===== src/rtl/pipeline_hazard_ctrl_pkg.sv =====
// -----------------------------------------------------------------------------
// pipeline_ctrl_pkg
// Shared types and constants for the pipeline hazard controller:
//   state_t   - MDU sequencing states (RUN, MDU_WAIT, MDU_DONE)
//   REG_W     - width of a register specifier
//   REG_ZERO  - the hard-wired zero register, which never creates a hazard
//   reg_hit() - "this source operand is read and names the given register"
// -----------------------------------------------------------------------------
package pipeline_ctrl_pkg;

    localparam int unsigned REG_W = 5;
    localparam logic [REG_W-1:0] REG_ZERO = 5'd0;

    typedef enum logic [1:0] {
        RUN      = 2'd0,
        MDU_WAIT = 2'd1,
        MDU_DONE = 2'd2
    } state_t;

    // True when a source operand is actually read and matches the destination.
    function automatic logic reg_hit(input logic             uses,
                                     input logic [REG_W-1:0] src,
                                     input logic [REG_W-1:0] dst);
        return uses && (src == dst);
    endfunction

endpackage


===== src/rtl/pipeline_hazard_ctrl_if.sv =====
// -----------------------------------------------------------------------------
// pipeline_hazard_ctrl_if
// Groups the ID/EX hazard inputs and the stall/flush controls exchanged between
// the pipeline datapath (master) and the hazard controller (slave).
//   ID fields : id_rs_i, id_rt_i, id_uses_rs_i, id_uses_rt_i, id_mdu_start_i
//   EX fields : ex_mem_read_i, ex_rd_i, ex_branch_taken_i
//   Controls  : pc_stall_o, if_id_stall_o, if_id_flush_o, id_ex_bubble_o,
//               mdu_busy_o, stall_cycles_o[CNT_W]
// -----------------------------------------------------------------------------
interface pipeline_hazard_ctrl_if #(
    parameter int unsigned CNT_W = 16
);
    import pipeline_ctrl_pkg::*;

    logic [REG_W-1:0] id_rs_i;
    logic [REG_W-1:0] id_rt_i;
    logic             id_uses_rs_i;
    logic             id_uses_rt_i;
    logic             id_mdu_start_i;
    logic             ex_mem_read_i;
    logic [REG_W-1:0] ex_rd_i;
    logic             ex_branch_taken_i;

    logic             pc_stall_o;
    logic             if_id_stall_o;
    logic             if_id_flush_o;
    logic             id_ex_bubble_o;
    logic             mdu_busy_o;
    logic [CNT_W-1:0] stall_cycles_o;

    // Pipeline side: supplies the decoded fields, consumes the controls.
    modport master (
        output id_rs_i, id_rt_i, id_uses_rs_i, id_uses_rt_i, id_mdu_start_i,
               ex_mem_read_i, ex_rd_i, ex_branch_taken_i,
        input  pc_stall_o, if_id_stall_o, if_id_flush_o, id_ex_bubble_o,
               mdu_busy_o, stall_cycles_o
    );

    // Controller side.
    modport slave (
        input  id_rs_i, id_rt_i, id_uses_rs_i, id_uses_rt_i, id_mdu_start_i,
               ex_mem_read_i, ex_rd_i, ex_branch_taken_i,
        output pc_stall_o, if_id_stall_o, if_id_flush_o, id_ex_bubble_o,
               mdu_busy_o, stall_cycles_o
    );

endinterface


===== src/rtl/pipeline_hazard_ctrl_load_use_detect.sv =====
// -----------------------------------------------------------------------------
// load_use_detect
// Combinational load-use hazard detector: the instruction in EX is a load whose
// destination (other than the zero register) is read by the instruction in ID.
//   id_rs_i, id_rt_i, id_uses_rs_i, id_uses_rt_i : ID source operands
//   ex_mem_read_i, ex_rd_i                       : EX load and its destination
//   load_use_o                                   : hazard present this cycle
// -----------------------------------------------------------------------------
module load_use_detect
    import pipeline_ctrl_pkg::*;
(
    input  logic [REG_W-1:0] id_rs_i,
    input  logic [REG_W-1:0] id_rt_i,
    input  logic             id_uses_rs_i,
    input  logic             id_uses_rt_i,
    input  logic             ex_mem_read_i,
    input  logic [REG_W-1:0] ex_rd_i,
    output logic             load_use_o
);

    // Hazard only when a load targets a real register that ID actually reads.
    always_comb begin
        load_use_o = 1'b0;
        if (ex_mem_read_i && (ex_rd_i != REG_ZERO)) begin
            load_use_o = reg_hit(id_uses_rs_i, id_rs_i, ex_rd_i) ||
                         reg_hit(id_uses_rt_i, id_rt_i, ex_rd_i);
        end else begin
            load_use_o = 1'b0;
        end
    end

endmodule


===== src/rtl/pipeline_hazard_ctrl.sv =====
// -----------------------------------------------------------------------------
// pipeline_hazard_ctrl
// Central stall/flush controller for the 5-stage pipeline.
//   clk_i  : clock, rising edge
//   rst_i  : asynchronous reset, active-high; forces every output to 0
//   hz     : pipeline_hazard_ctrl_if.slave - ID/EX fields in, stall/flush
//            controls, MDU busy flag and stall-cycle counter out
// Priority: taken branch flush > load-use stall > MDU stall sequencing.
// Stall controls are combinational from inputs and registered state; the FSM,
// MDU down-counter and saturating stall counter are registered.
// -----------------------------------------------------------------------------
module pipeline_hazard_ctrl
    import pipeline_ctrl_pkg::*;
#(
    parameter int unsigned MDU_LATENCY = 4,
    parameter int unsigned CNT_W       = 16
) (
    input logic                  clk_i,
    input logic                  rst_i,
    pipeline_hazard_ctrl_if.slave hz
);

    // The cycle that starts the op is the first stall, so the counter covers the rest.
    localparam logic [7:0]       MDU_LOAD = 8'(MDU_LATENCY - 32'd1);
    localparam logic [CNT_W-1:0] CNT_MAX  = {CNT_W{1'b1}};
    localparam logic [CNT_W-1:0] CNT_ONE  = {{(CNT_W-1){1'b0}}, 1'b1};

    state_t           state_r;
    state_t           state_nxt_s;
    logic [7:0]       cnt_r;
    logic [7:0]       cnt_nxt_s;
    logic [CNT_W-1:0] stall_cnt_r;

    logic load_use_s;
    logic stall_s;
    logic flush_s;
    logic bubble_s;
    logic busy_s;

    load_use_detect u_load_use_detect (
        .id_rs_i       (hz.id_rs_i),
        .id_rt_i       (hz.id_rt_i),
        .id_uses_rs_i  (hz.id_uses_rs_i),
        .id_uses_rt_i  (hz.id_uses_rt_i),
        .ex_mem_read_i (hz.ex_mem_read_i),
        .ex_rd_i       (hz.ex_rd_i),
        .load_use_o    (load_use_s)
    );

    // Output priority mux: branch flush, then load-use, then MDU stall.
    always_comb begin
        stall_s  = 1'b0;
        flush_s  = 1'b0;
        bubble_s = 1'b0;
        busy_s   = 1'b0;
        if (rst_i) begin
            stall_s  = 1'b0;
            flush_s  = 1'b0;
            bubble_s = 1'b0;
            busy_s   = 1'b0;
        end else begin
            busy_s = (state_r == MDU_WAIT);
            if (hz.ex_branch_taken_i) begin
                flush_s  = 1'b1;
                bubble_s = 1'b1;
            end else if (load_use_s && (state_r != MDU_WAIT)) begin
                stall_s  = 1'b1;
                bubble_s = 1'b1;
            end else if ((state_r == RUN) && hz.id_mdu_start_i) begin
                stall_s  = 1'b1;
                bubble_s = 1'b1;
            end else if (state_r == MDU_WAIT) begin
                stall_s  = 1'b1;
                bubble_s = 1'b1;
            end else begin
                // MDU_DONE ignores id_mdu_start_i so the op is not re-triggered.
                stall_s  = 1'b0;
                bubble_s = 1'b0;
            end
        end
    end

    // MDU sequencing next-state and down-counter; a taken branch aborts the wait.
    always_comb begin
        state_nxt_s = state_r;
        cnt_nxt_s   = cnt_r;
        if (hz.ex_branch_taken_i) begin
            state_nxt_s = RUN;
            cnt_nxt_s   = 8'd0;
        end else begin
            case (state_r)
                RUN: begin
                    if (load_use_s) begin
                        // MDU start is deferred until the load-use bubble clears.
                        state_nxt_s = RUN;
                    end else if (hz.id_mdu_start_i) begin
                        state_nxt_s = MDU_WAIT;
                        cnt_nxt_s   = MDU_LOAD;
                    end else begin
                        state_nxt_s = RUN;
                    end
                end
                MDU_WAIT: begin
                    if (cnt_r == 8'd1) begin
                        state_nxt_s = MDU_DONE;
                        cnt_nxt_s   = 8'd0;
                    end else begin
                        cnt_nxt_s = cnt_r - 8'd1;
                    end
                end
                MDU_DONE: begin
                    state_nxt_s = RUN;
                end
                default: begin
                    state_nxt_s = RUN;
                    cnt_nxt_s   = 8'd0;
                end
            endcase
        end
    end

    // State, down-counter and saturating stall-cycle counter registers.
    always_ff @(posedge clk_i or posedge rst_i) begin
        if (rst_i) begin
            state_r     <= RUN;
            cnt_r       <= 8'd0;
            stall_cnt_r <= '0;
        end else begin
            state_r <= state_nxt_s;
            cnt_r   <= cnt_nxt_s;
            if (stall_s && (stall_cnt_r != CNT_MAX)) begin
                stall_cnt_r <= stall_cnt_r + CNT_ONE;
            end else begin
                stall_cnt_r <= stall_cnt_r;
            end
        end
    end

    assign hz.pc_stall_o     = stall_s;
    assign hz.if_id_stall_o  = stall_s;
    assign hz.if_id_flush_o  = flush_s;
    assign hz.id_ex_bubble_o = bubble_s;
    assign hz.mdu_busy_o     = busy_s;
    assign hz.stall_cycles_o = rst_i ? '0 : stall_cnt_r;

endmodule


===== src/flat_wrapper.sv =====
// flat-port wrapper written by rule: the top's interface ports become plain ports
module pipeline_hazard_ctrl_flat import pipeline_ctrl_pkg::*;
#(
    parameter int unsigned MDU_LATENCY = 4,
    parameter int unsigned CNT_W       = 16
)
  (clk_i, rst_i, hz_id_rs_i, hz_id_rt_i, hz_id_uses_rs_i, hz_id_uses_rt_i, hz_id_mdu_start_i, hz_ex_mem_read_i, hz_ex_rd_i, hz_ex_branch_taken_i, hz_pc_stall_o, hz_if_id_stall_o, hz_if_id_flush_o, hz_id_ex_bubble_o, hz_mdu_busy_o, hz_stall_cycles_o);
  pipeline_hazard_ctrl_if #(.CNT_W(CNT_W)) hz_i ();
  input logic clk_i;
  input logic rst_i;
  input wire logic [$bits(hz_i.id_rs_i)-1:0] hz_id_rs_i;
  input wire logic [$bits(hz_i.id_rt_i)-1:0] hz_id_rt_i;
  input wire logic [$bits(hz_i.id_uses_rs_i)-1:0] hz_id_uses_rs_i;
  input wire logic [$bits(hz_i.id_uses_rt_i)-1:0] hz_id_uses_rt_i;
  input wire logic [$bits(hz_i.id_mdu_start_i)-1:0] hz_id_mdu_start_i;
  input wire logic [$bits(hz_i.ex_mem_read_i)-1:0] hz_ex_mem_read_i;
  input wire logic [$bits(hz_i.ex_rd_i)-1:0] hz_ex_rd_i;
  input wire logic [$bits(hz_i.ex_branch_taken_i)-1:0] hz_ex_branch_taken_i;
  output wire logic [$bits(hz_i.pc_stall_o)-1:0] hz_pc_stall_o;
  output wire logic [$bits(hz_i.if_id_stall_o)-1:0] hz_if_id_stall_o;
  output wire logic [$bits(hz_i.if_id_flush_o)-1:0] hz_if_id_flush_o;
  output wire logic [$bits(hz_i.id_ex_bubble_o)-1:0] hz_id_ex_bubble_o;
  output wire logic [$bits(hz_i.mdu_busy_o)-1:0] hz_mdu_busy_o;
  output wire logic [$bits(hz_i.stall_cycles_o)-1:0] hz_stall_cycles_o;
  assign hz_i.id_rs_i = hz_id_rs_i;
  assign hz_i.id_rt_i = hz_id_rt_i;
  assign hz_i.id_uses_rs_i = hz_id_uses_rs_i;
  assign hz_i.id_uses_rt_i = hz_id_uses_rt_i;
  assign hz_i.id_mdu_start_i = hz_id_mdu_start_i;
  assign hz_i.ex_mem_read_i = hz_ex_mem_read_i;
  assign hz_i.ex_rd_i = hz_ex_rd_i;
  assign hz_i.ex_branch_taken_i = hz_ex_branch_taken_i;
  assign hz_pc_stall_o = hz_i.pc_stall_o;
  assign hz_if_id_stall_o = hz_i.if_id_stall_o;
  assign hz_if_id_flush_o = hz_i.if_id_flush_o;
  assign hz_id_ex_bubble_o = hz_i.id_ex_bubble_o;
  assign hz_mdu_busy_o = hz_i.mdu_busy_o;
  assign hz_stall_cycles_o = hz_i.stall_cycles_o;
  pipeline_hazard_ctrl #(.MDU_LATENCY(MDU_LATENCY), .CNT_W(CNT_W)) u_core (.clk_i(clk_i), .rst_i(rst_i), .hz(hz_i));
endmodule

===== config.mk =====
export PLATFORM = asap7
export DESIGN_NAME = pipeline_hazard_ctrl_flat
export DESIGN_NICKNAME = d
export VERILOG_FILES = /design/src/rtl/pipeline_hazard_ctrl_pkg.sv /design/src/rtl/pipeline_hazard_ctrl_if.sv /design/src/rtl/pipeline_hazard_ctrl_load_use_detect.sv /design/src/rtl/pipeline_hazard_ctrl.sv /design/src/flat_wrapper.sv
export SDC_FILE = /design/constraint.sdc
export NUM_CORES = 1
export LEC_CHECK = 0
export BUFFER_PORTS_ARGS = -buffer_cell BUFx3_ASAP7_75t_R
export CAP_MARGIN = 20
export CORE_MARGIN = 2.5
export CORE_UTILIZATION = 35
export CORNER = TC
export DETAILED_ROUTE_END_ITERATION = 10
export SLEW_MARGIN = 10
export SYNTH_ARGS = -nofsm -noshare
export SYNTH_HDL_FRONTEND = slang
export SYNTH_SLANG_ARGS = --single-unit

===== constraint.sdc =====
# times in ps, capacitances in fF
create_clock -name clk_i -period 440 [get_ports clk_i]
set_input_delay 22 -clock clk_i [delete_from_list [all_inputs] [get_ports clk_i]]
set_output_delay 22 -clock clk_i [all_outputs]
set_load 3 [all_outputs]

==> results of run 1 <==
## cells by family after synthesis
logic type                count (synthesis)  synth area share, %
DFF                                      26                 39.1
buffers and inverters                    26                 5.61
AOI/OAI and AO/OA                        32                 13.7
xor gates and xnor gates                 23                 15.2
and+or+nand+nor                          71                 26.2
other                                     1                0.174
## routing by layer
layer	up-vias	global-route usage, %
M7	-	0
M3	71	6.44
M4	25	1.88
M6	0	0
M5	0	1.07
M1	696	-
M2	948	7.47
## power breakdown
part | total, mW | switching, mW | leakage [nW] | internal, mW
Sequential | 0.123 | 0.0296 | 4.64 | 0.0929
Combinational | 0.130 | 0.0621 | 16.7 | 0.0680
Clock | 0.0300 | 0.0219 | 0.281 | 0.00810
Total | 0.283 | 0.114 | 21.6 | 0.169
## final timing paths
path | slack, ps | cells past startpoint | to | from
max | 35 | 6 | u_core.stall_cnt_r[4] | u_core.stall_cnt_r[3]
min | 5 | 3 | u_core.cnt_r[6] | hz_ex_branch_taken_i
max reg2reg | 35 | 6 | u_core.stall_cnt_r[4] | u_core.stall_cnt_r[3]
min reg2reg | 62 | 1 | u_core.stall_cnt_r[12] | u_core.stall_cnt_r[12]
max in group asynchronous | 329 | 4 | u_core.stall_cnt_r[6] | rst_i
min in group asynchronous | 15 | 3 | u_core.state_r[1] | rst_i
## state kept, by name, indices dropped and copies added (netlist names)
name and cells:
u_core.cnt_r 8, u_core.stall_cnt_r 16, u_core.state_r 2
## synth_stat cells (all sizes together) (5+ instances only)
library cell  number
DFFASRHQN         26
NOR2              23
XNOR2             23
INV               17
AND3              13
OA21              13
AND2              10
BUF                9
AND4               8
AO21               6
AOI21              6
NAND2              6
OR4                5
## critical path, cell delays in order (launching register included)
cell and delay, ps:
DFFASRHQNx1 81, OR5x1 61, OR4x1 50, OR4x1 49, OR4x1 75, AND5x1 46
XNOR2x2 28
## through the flow
step | hold WS, ps | instances
final | 5.15 | 306
after global routing | 3.77 | 306
after CTS | 3.57 | 306
after detailed placement | 60.8 | 300
after global placement | 60.7 | 300
after floorplan | 42.1 | 204
## layout make-up
type	instances	area, µm²
Clock buffer	3	0.219
Clock inverter	1	0.0729
Fill cell	356	36.5
Inverter	17	0.744
Multi-Input combinational cell	126	13.9
Sequential cell	26	9.86
Tap cell	60	1.75
Tie cell	26	1.14
Timing Repair Buffer	47	4.08
## timing repair
item | 4_1_cts | 5_1_grt
hold buffers | 2 | 0
endpoints found under the setup margin | 0 | 0
setup buffers | 0 | 0
endpoints found under the hold margin | 5 | 0
## cell usage in the layout (no fill, tap or decap), drive strengths merged
cell type | netlist | routed
AND5 | 3 | 3
NOR2 | 23 | 23
NAND2 | 6 | 6
BUF | 9 | 50
INV | 17 | 18
AND4 | 8 | 8
TIEHI | 1 | 26
OA211 | 1 | 1
AO21 | 6 | 6
OR4 | 5 | 5
OAI21 | 1 | 1
DFFASRHQN | 26 | 26
OR3 | 1 | 1
AND2 | 10 | 10
AOI22 | 3 | 3
NAND3 | 1 | 1
AND3 | 13 | 13
OA21 | 13 | 13
AO32 | 2 | 2
OR5 | 1 | 1
AOI21 | 6 | 6
XNOR2 | 23 | 23
==> summary.md, run 1 <==
| Metric | Value |
|---|---|
| Worst Path Required | 479 ps |
| Setup Crit Path Kind | flip-flop to flip-flop |
| Area fraction of the dominant cell type after synthesis | 39.1% |
| MaxCap Viol Count | 0 |
| M4 wire len | 46 µm |
| Share of cells above drive strength 1 | 36.6% |
| Post-synth top area cell | DFFASRHQNx1 |
| Main synth FF type | DFFASRHQNx1 |
| Fin. Hold Viols | 0 |
| Yosys warns | 1 |
| Drt wl/cell | 1.67 µm |
| Synth top area cells | DFFASRHQNx1 (39%), XNOR2x2 (8.9%), NOR2x1 (8.0%), XNOR2x1 (6.3%), OA21x2 (5.3%) |
| Post-route cell area | 31.7 µm² |
| H-tree levels | 1 |
| Area growth syn-to-layout | 26.0% |
| TritonCTS clock tree | done |
| Die Ht | 13.5 µm |
| CP endpoint kind | flip-flop |
| Row count | 30 |
| Relative slew slack | 58.4% |
| # port buffers | 42 |
| Setup WS post-layout | 35.3 ps |
| Cells after Synth | 179 |
| DR WL M3 | 234 µm |
| Placed inst area | 31.3 µm² |
| Syn_area_per_cell | 0.141 µm² |
| Worst-Margin Slew | 133 ps |
| CTS clk-pin slew, worst paths | 44 ps |
| Number of global-route vias before repair | 1643 |
| Clock buffer depth | 2 |
| Initial DRC Count | 42 |
| Global-route wire length before repair | 823 µm |
| HP Class | input port to flip-flop |
| Yosys reg bits | 26 |
| Peak supply drop | 0.00175 V |
| Core area | 68.2 µm² |
| Setup TNS Final | 0 ps |
| Final ANT Viol Nets | 0 |
| Vias | 1740 |
| CTS buffer count | 3 |
| CTS root buf | BUFx2 |
| Total power | 0.283 mW |
| Starting density of the core | 36.9% |
| Fmax | 2470 MHz |
| Status | finished clean |
| Crit path max fanout | 14 |
| Remaining Overflow, GRT | 0 |
| Crit path DAT | 444 ps |
| Final min period | 405 ps |
| Routed M2 length | 203 µm |
| Largest net degree at the start of global routing | 24 |
| RSZ-0062 raised after global routing | false |
| DR DRC count | 0 |
| Antenna Cells | 0 |
| I/O pins | 43 |
| Routability Congestion | 0.522 |
| Post-layout util | 46.5% |
| Final #Nets | 269 |
| Startpoint types | flip-flop |
| Slew Viols, Final | 0 |
| Post-DP HPWL | 424 µm |
| Avg Vias per Cell | 5.69 |
| DRT Pass-1 Iters | 3 |
| Final setup vio count | 0 |
| Pwr/cell area | 8910 mW/mm² |
| Synth unique cells | 25 |
| Tcrit/Tclk final | 92.0% |
| Asr flop ratio synth | 100% |
| Leakage | 21.6 nW |
| Die footprint | 182 µm² |
| Fin Clk Skew | 7.07 ps |
| Clk sinks | 26 |
| Mapped cell area | 25.2 µm² |
| Latest clock arrival within the worst-skew pair | 53 ps |
| Register area share after synthesis | 39.1% |
| Highest metal used | M5 |
| Total track usage | 3.45% |
| Die Span X | 13.5 µm |
| Final wirelength | 511 µm |
| Placement Setup Slack | 42.3 ps |
| PostCTS Resize Cnt | 0 |
Power figures use the tool's default switching activity.
==> run 2, diff against run 1 <==
Settings changed: ABC_AREA set to 1, CTS_CLUSTER_DIAMETER set to 40.
Clock period 440 ps to 376 ps, I/O delays scaled along.
==> run 2 against run 1 <==
Net effect: non-clock buffer count increased by 1; clock skew decreased by 1.7 ps; cell count increased by 33%; critical path type is now flip-flop to primary output; combinational power increased by 100%; flip-flop and latch count unchanged; register-to-register slack got worse by 2 ps; global-route usage increased by 0.17 points; routed wire length increased by 29%; sequential power increased by 3%; die area increased by 25%.
==> summary.md, run 2 <==
| Metric | Value |
|---|---|
| Status | finished clean |
| Final min period | 348 ps |
| Synth unique cells | 28 |
| Pwr/cell area | 10200 mW/mm² |
| Asr flop ratio synth | 100% |
| Internal cell power | 0.234 mW |
| Die footprint | 228 µm² |
| Post-DP HPWL | 539 µm |
| Mapped cell area | 35.6 µm² |
| Crit path max fanout | 10 |
| Commonest non-fill, non-tap cell in the layout | BUFx3 |
| Worst Path Required | 357 ps |
| I/O pins | 43 |
| Sw frac | 45.7% |
| Latest clock arrival within the worst-skew pair | 52 ps |
| DRT Pass-1 Iters | 2 |
| CTS root buf | BUFx2 |
| Avg Vias per Cell | 5.57 |
| CP endpoint kind | primary output |
| Final setup vio count | 0 |
| Post-synth top cells | INVx1 (42), NOR2x1 (40), DFFASRHQNx1 (26) |
| Fin Clk Skew | 5.36 ps |
| H-tree levels | 1 |
| Cells after Synth | 265 |
| Peak supply drop | 0.00360 V |
| P_sw | 0.197 mW |
| Most frequent cells in the layout | BUFx3 (46), INVx1 (42), NOR2x1 (40) |
| Clk sinks | 26 |
| Syn_area_per_cell | 0.134 µm² |
| Routability Congestion | 0.520 |
| Area fraction of the dominant cell type after synthesis | 27.7% |
| Synth top area cells | DFFASRHQNx1 (28%), NOR2x1 (9.8%), XOR2x2 (6.3%), NOR2x2 (6.1%), AOI21x1 (5.9%) |
| Relative slew slack | 66.8% |
| MaxCap Viol Count | 0 |
| CTS clk-pin slew, worst paths | 44 ps |
| Row count | 36 |
| Startpoint types | flip-flop |
| Number of global-route vias before repair | 2153 |
| Main synth FF type | DFFASRHQNx1 |
| Die Span X | 15.1 µm |
| Antenna Cells | 0 |
| Setup WS post-layout | 28.5 ps |
| Total track usage | 3.62% |
| Flop pwr share | 29.4% |
| Fmax | 2880 MHz |
| Placement Setup Slack | 37.4 ps |
| Core area | 97.6 µm² |
| Reg with most FFs | u_core.stall_cnt_r |
| Yosys reg bits | 26 |
| # port buffers | 42 |
| Tcrit/Tclk final | 92.4% |
| Largest net degree at the start of global routing | 28 |
| Area growth syn-to-layout | 18.0% |
| Worst-Margin Slew | 106 ps |
| Slew Viols, Final | 0 |
| Initial DRC Count | 25 |
| Clock power share | 9.9% |
| Final wirelength | 660 µm |
| Remaining Overflow, GRT | 0 |
| RSZ-0062 raised after global routing | false |
| PostCTS Resize Cnt | 0 |
| Most common cell in the netlist | INVx1 |
| HP Class | input port to flip-flop |
| Vias | 2261 |
| Share of cells above drive strength 1 | 32.9% |
| Setup Crit Path Kind | flip-flop to primary output |
| Fin. Hold Viols | 0 |
| Setup TNS Final | 0 ps |
| Starting density of the core | 36.5% |
| Yosys warns | 1 |
| Leakage | 29.7 nW |
| Largest register FFs | 16 |
| CTS buffer count | 3 |
| Comb pwr share | 60.7% |
| DR DRC count | 0 |
| Final #Nets | 357 |
| Post-synth top area cell | DFFASRHQNx1 |
| Biggest regs | u_core.stall_cnt_r x16, u_core.cnt_r x8, u_core.state_r x2 |
| Final ANT Viol Nets | 0 |
| Register area share after synthesis | 27.7% |
| TritonCTS clock tree | done |
| Drt wl/cell | 1.63 µm |
| Fill cells | 530 |
| Crit path DAT | 329 ps |
| Clock buffer depth | 2 |
| Global-route wire length before repair | 1.09 mm |
| Die Ht | 15.1 µm |
## run 2: cell types whose count changed after synthesis, sizes merged, moves of 5 or more
cell and change:
OA21 -9, INV +30, NAND2 +15, XNOR2 -18
XOR2 +14, NOR2 +32, NOR3 +15, OAI21 +9
AOI21 +12, OR4 -5
## run 2: per-stage QoR
step | utilization (%) | area, µm² | std cells | hold slack, ps | total power [mW]
6_report | 43.1 | 42.0 | 406 | 6.94 | 0.430
5_1_grt | 43.1 | 42.0 | 406 | 8.94 | 0.451
4_1_cts | 43.1 | 42.0 | 406 | 5.18 | 0.436
3_5_place_dp | 42.6 | 41.6 | 401 | 60.0 | 0.393
3_3_place_gp | 42.6 | 41.6 | 401 | 59.5 | 0.391
2_1_floorplan | - | 36.7 | 290 | 36.1 | 0.350
## run 2: final timing paths
check | start | end | slack, ps | cells after the start
worst max-delay path | u_core.state_r[1] | hz_if_id_stall_o | 28 | 6
worst min-delay path | hz_ex_mem_read_i | u_core.state_r[0] | 7 | 5
worst max register to register | u_core.stall_cnt_r[1] | u_core.stall_cnt_r[0] | 33 | 9
worst min register to register | u_core.cnt_r[5] | u_core.cnt_r[5] | 76 | 2
max in group asynchronous | rst_i | u_core.stall_cnt_r[0] | 321 | 3
min in group asynchronous | rst_i | u_core.stall_cnt_r[11] | 16 | 3
## run 2: worst max-delay path: stages, from the launching register on
cell	delay [ps]
DFFASRHQNx1	82
AND2x2	30
INVx1	12
AND2x2	26
AOI21x1	52
BUFx3	46
BUFx3	27
## run 2: layer usage
layer	vias up	share of wire [%]	routed length [µm]	track usage, %
M1	928	-	-	-
M2	1233	39	257	7.63
M5	0	3.6	24	1.19
M3	80	46	304	6.80
M6	0	0	0	0
M7	-	0	0	0
M4	20	11	74	2.07
## run 2: final cells by class
| type | count | area [µm²] | area share, % |
|---|---|---|---|
| repair buffers | 48 | 4.24 | 10.1 |
| well taps | 72 | 2.10 | 4.99 |
| flip-flops and latches | 26 | 9.86 | 23.4 |
| inverters | 47 | 2.30 | 5.48 |
| clock buffers | 4 | 0.394 | 0.936 |
| tie cells | 26 | 1.14 | 2.70 |
| multi-input cells | 183 | 22.0 | 52.4 |
## run 2: power groups by stage
stage                     registers [mW]  logic, mW  clock network, mW
final                              0.127      0.261             0.0424
after detailed placement           0.130      0.263                  0
after global placement             0.130      0.262                  0
after global routing               0.129      0.276             0.0461
after CTS                          0.127      0.264             0.0447
after floorplan                    0.128      0.222                  0
## run 2: what timing repair did
action	4_1_cts	5_1_grt
setup buffers	0	0
hold endpoints to repair	2	0
hold buffers	1	0
## run 2: cell families (layout without fill, tap and decap cells)
logic type | after synthesis | after routing | synth area share, %
and+or+nand+nor | 120 | 120 | 39.4
buffers and inverters | 55 | 99 | 10.4
AOI/OAI and AO/OA | 44 | 44 | 13.7
DFF | 26 | 26 | 27.7
xor gates and xnor gates | 19 | 19 | 8.76
other | 1 | 26 | 0.123
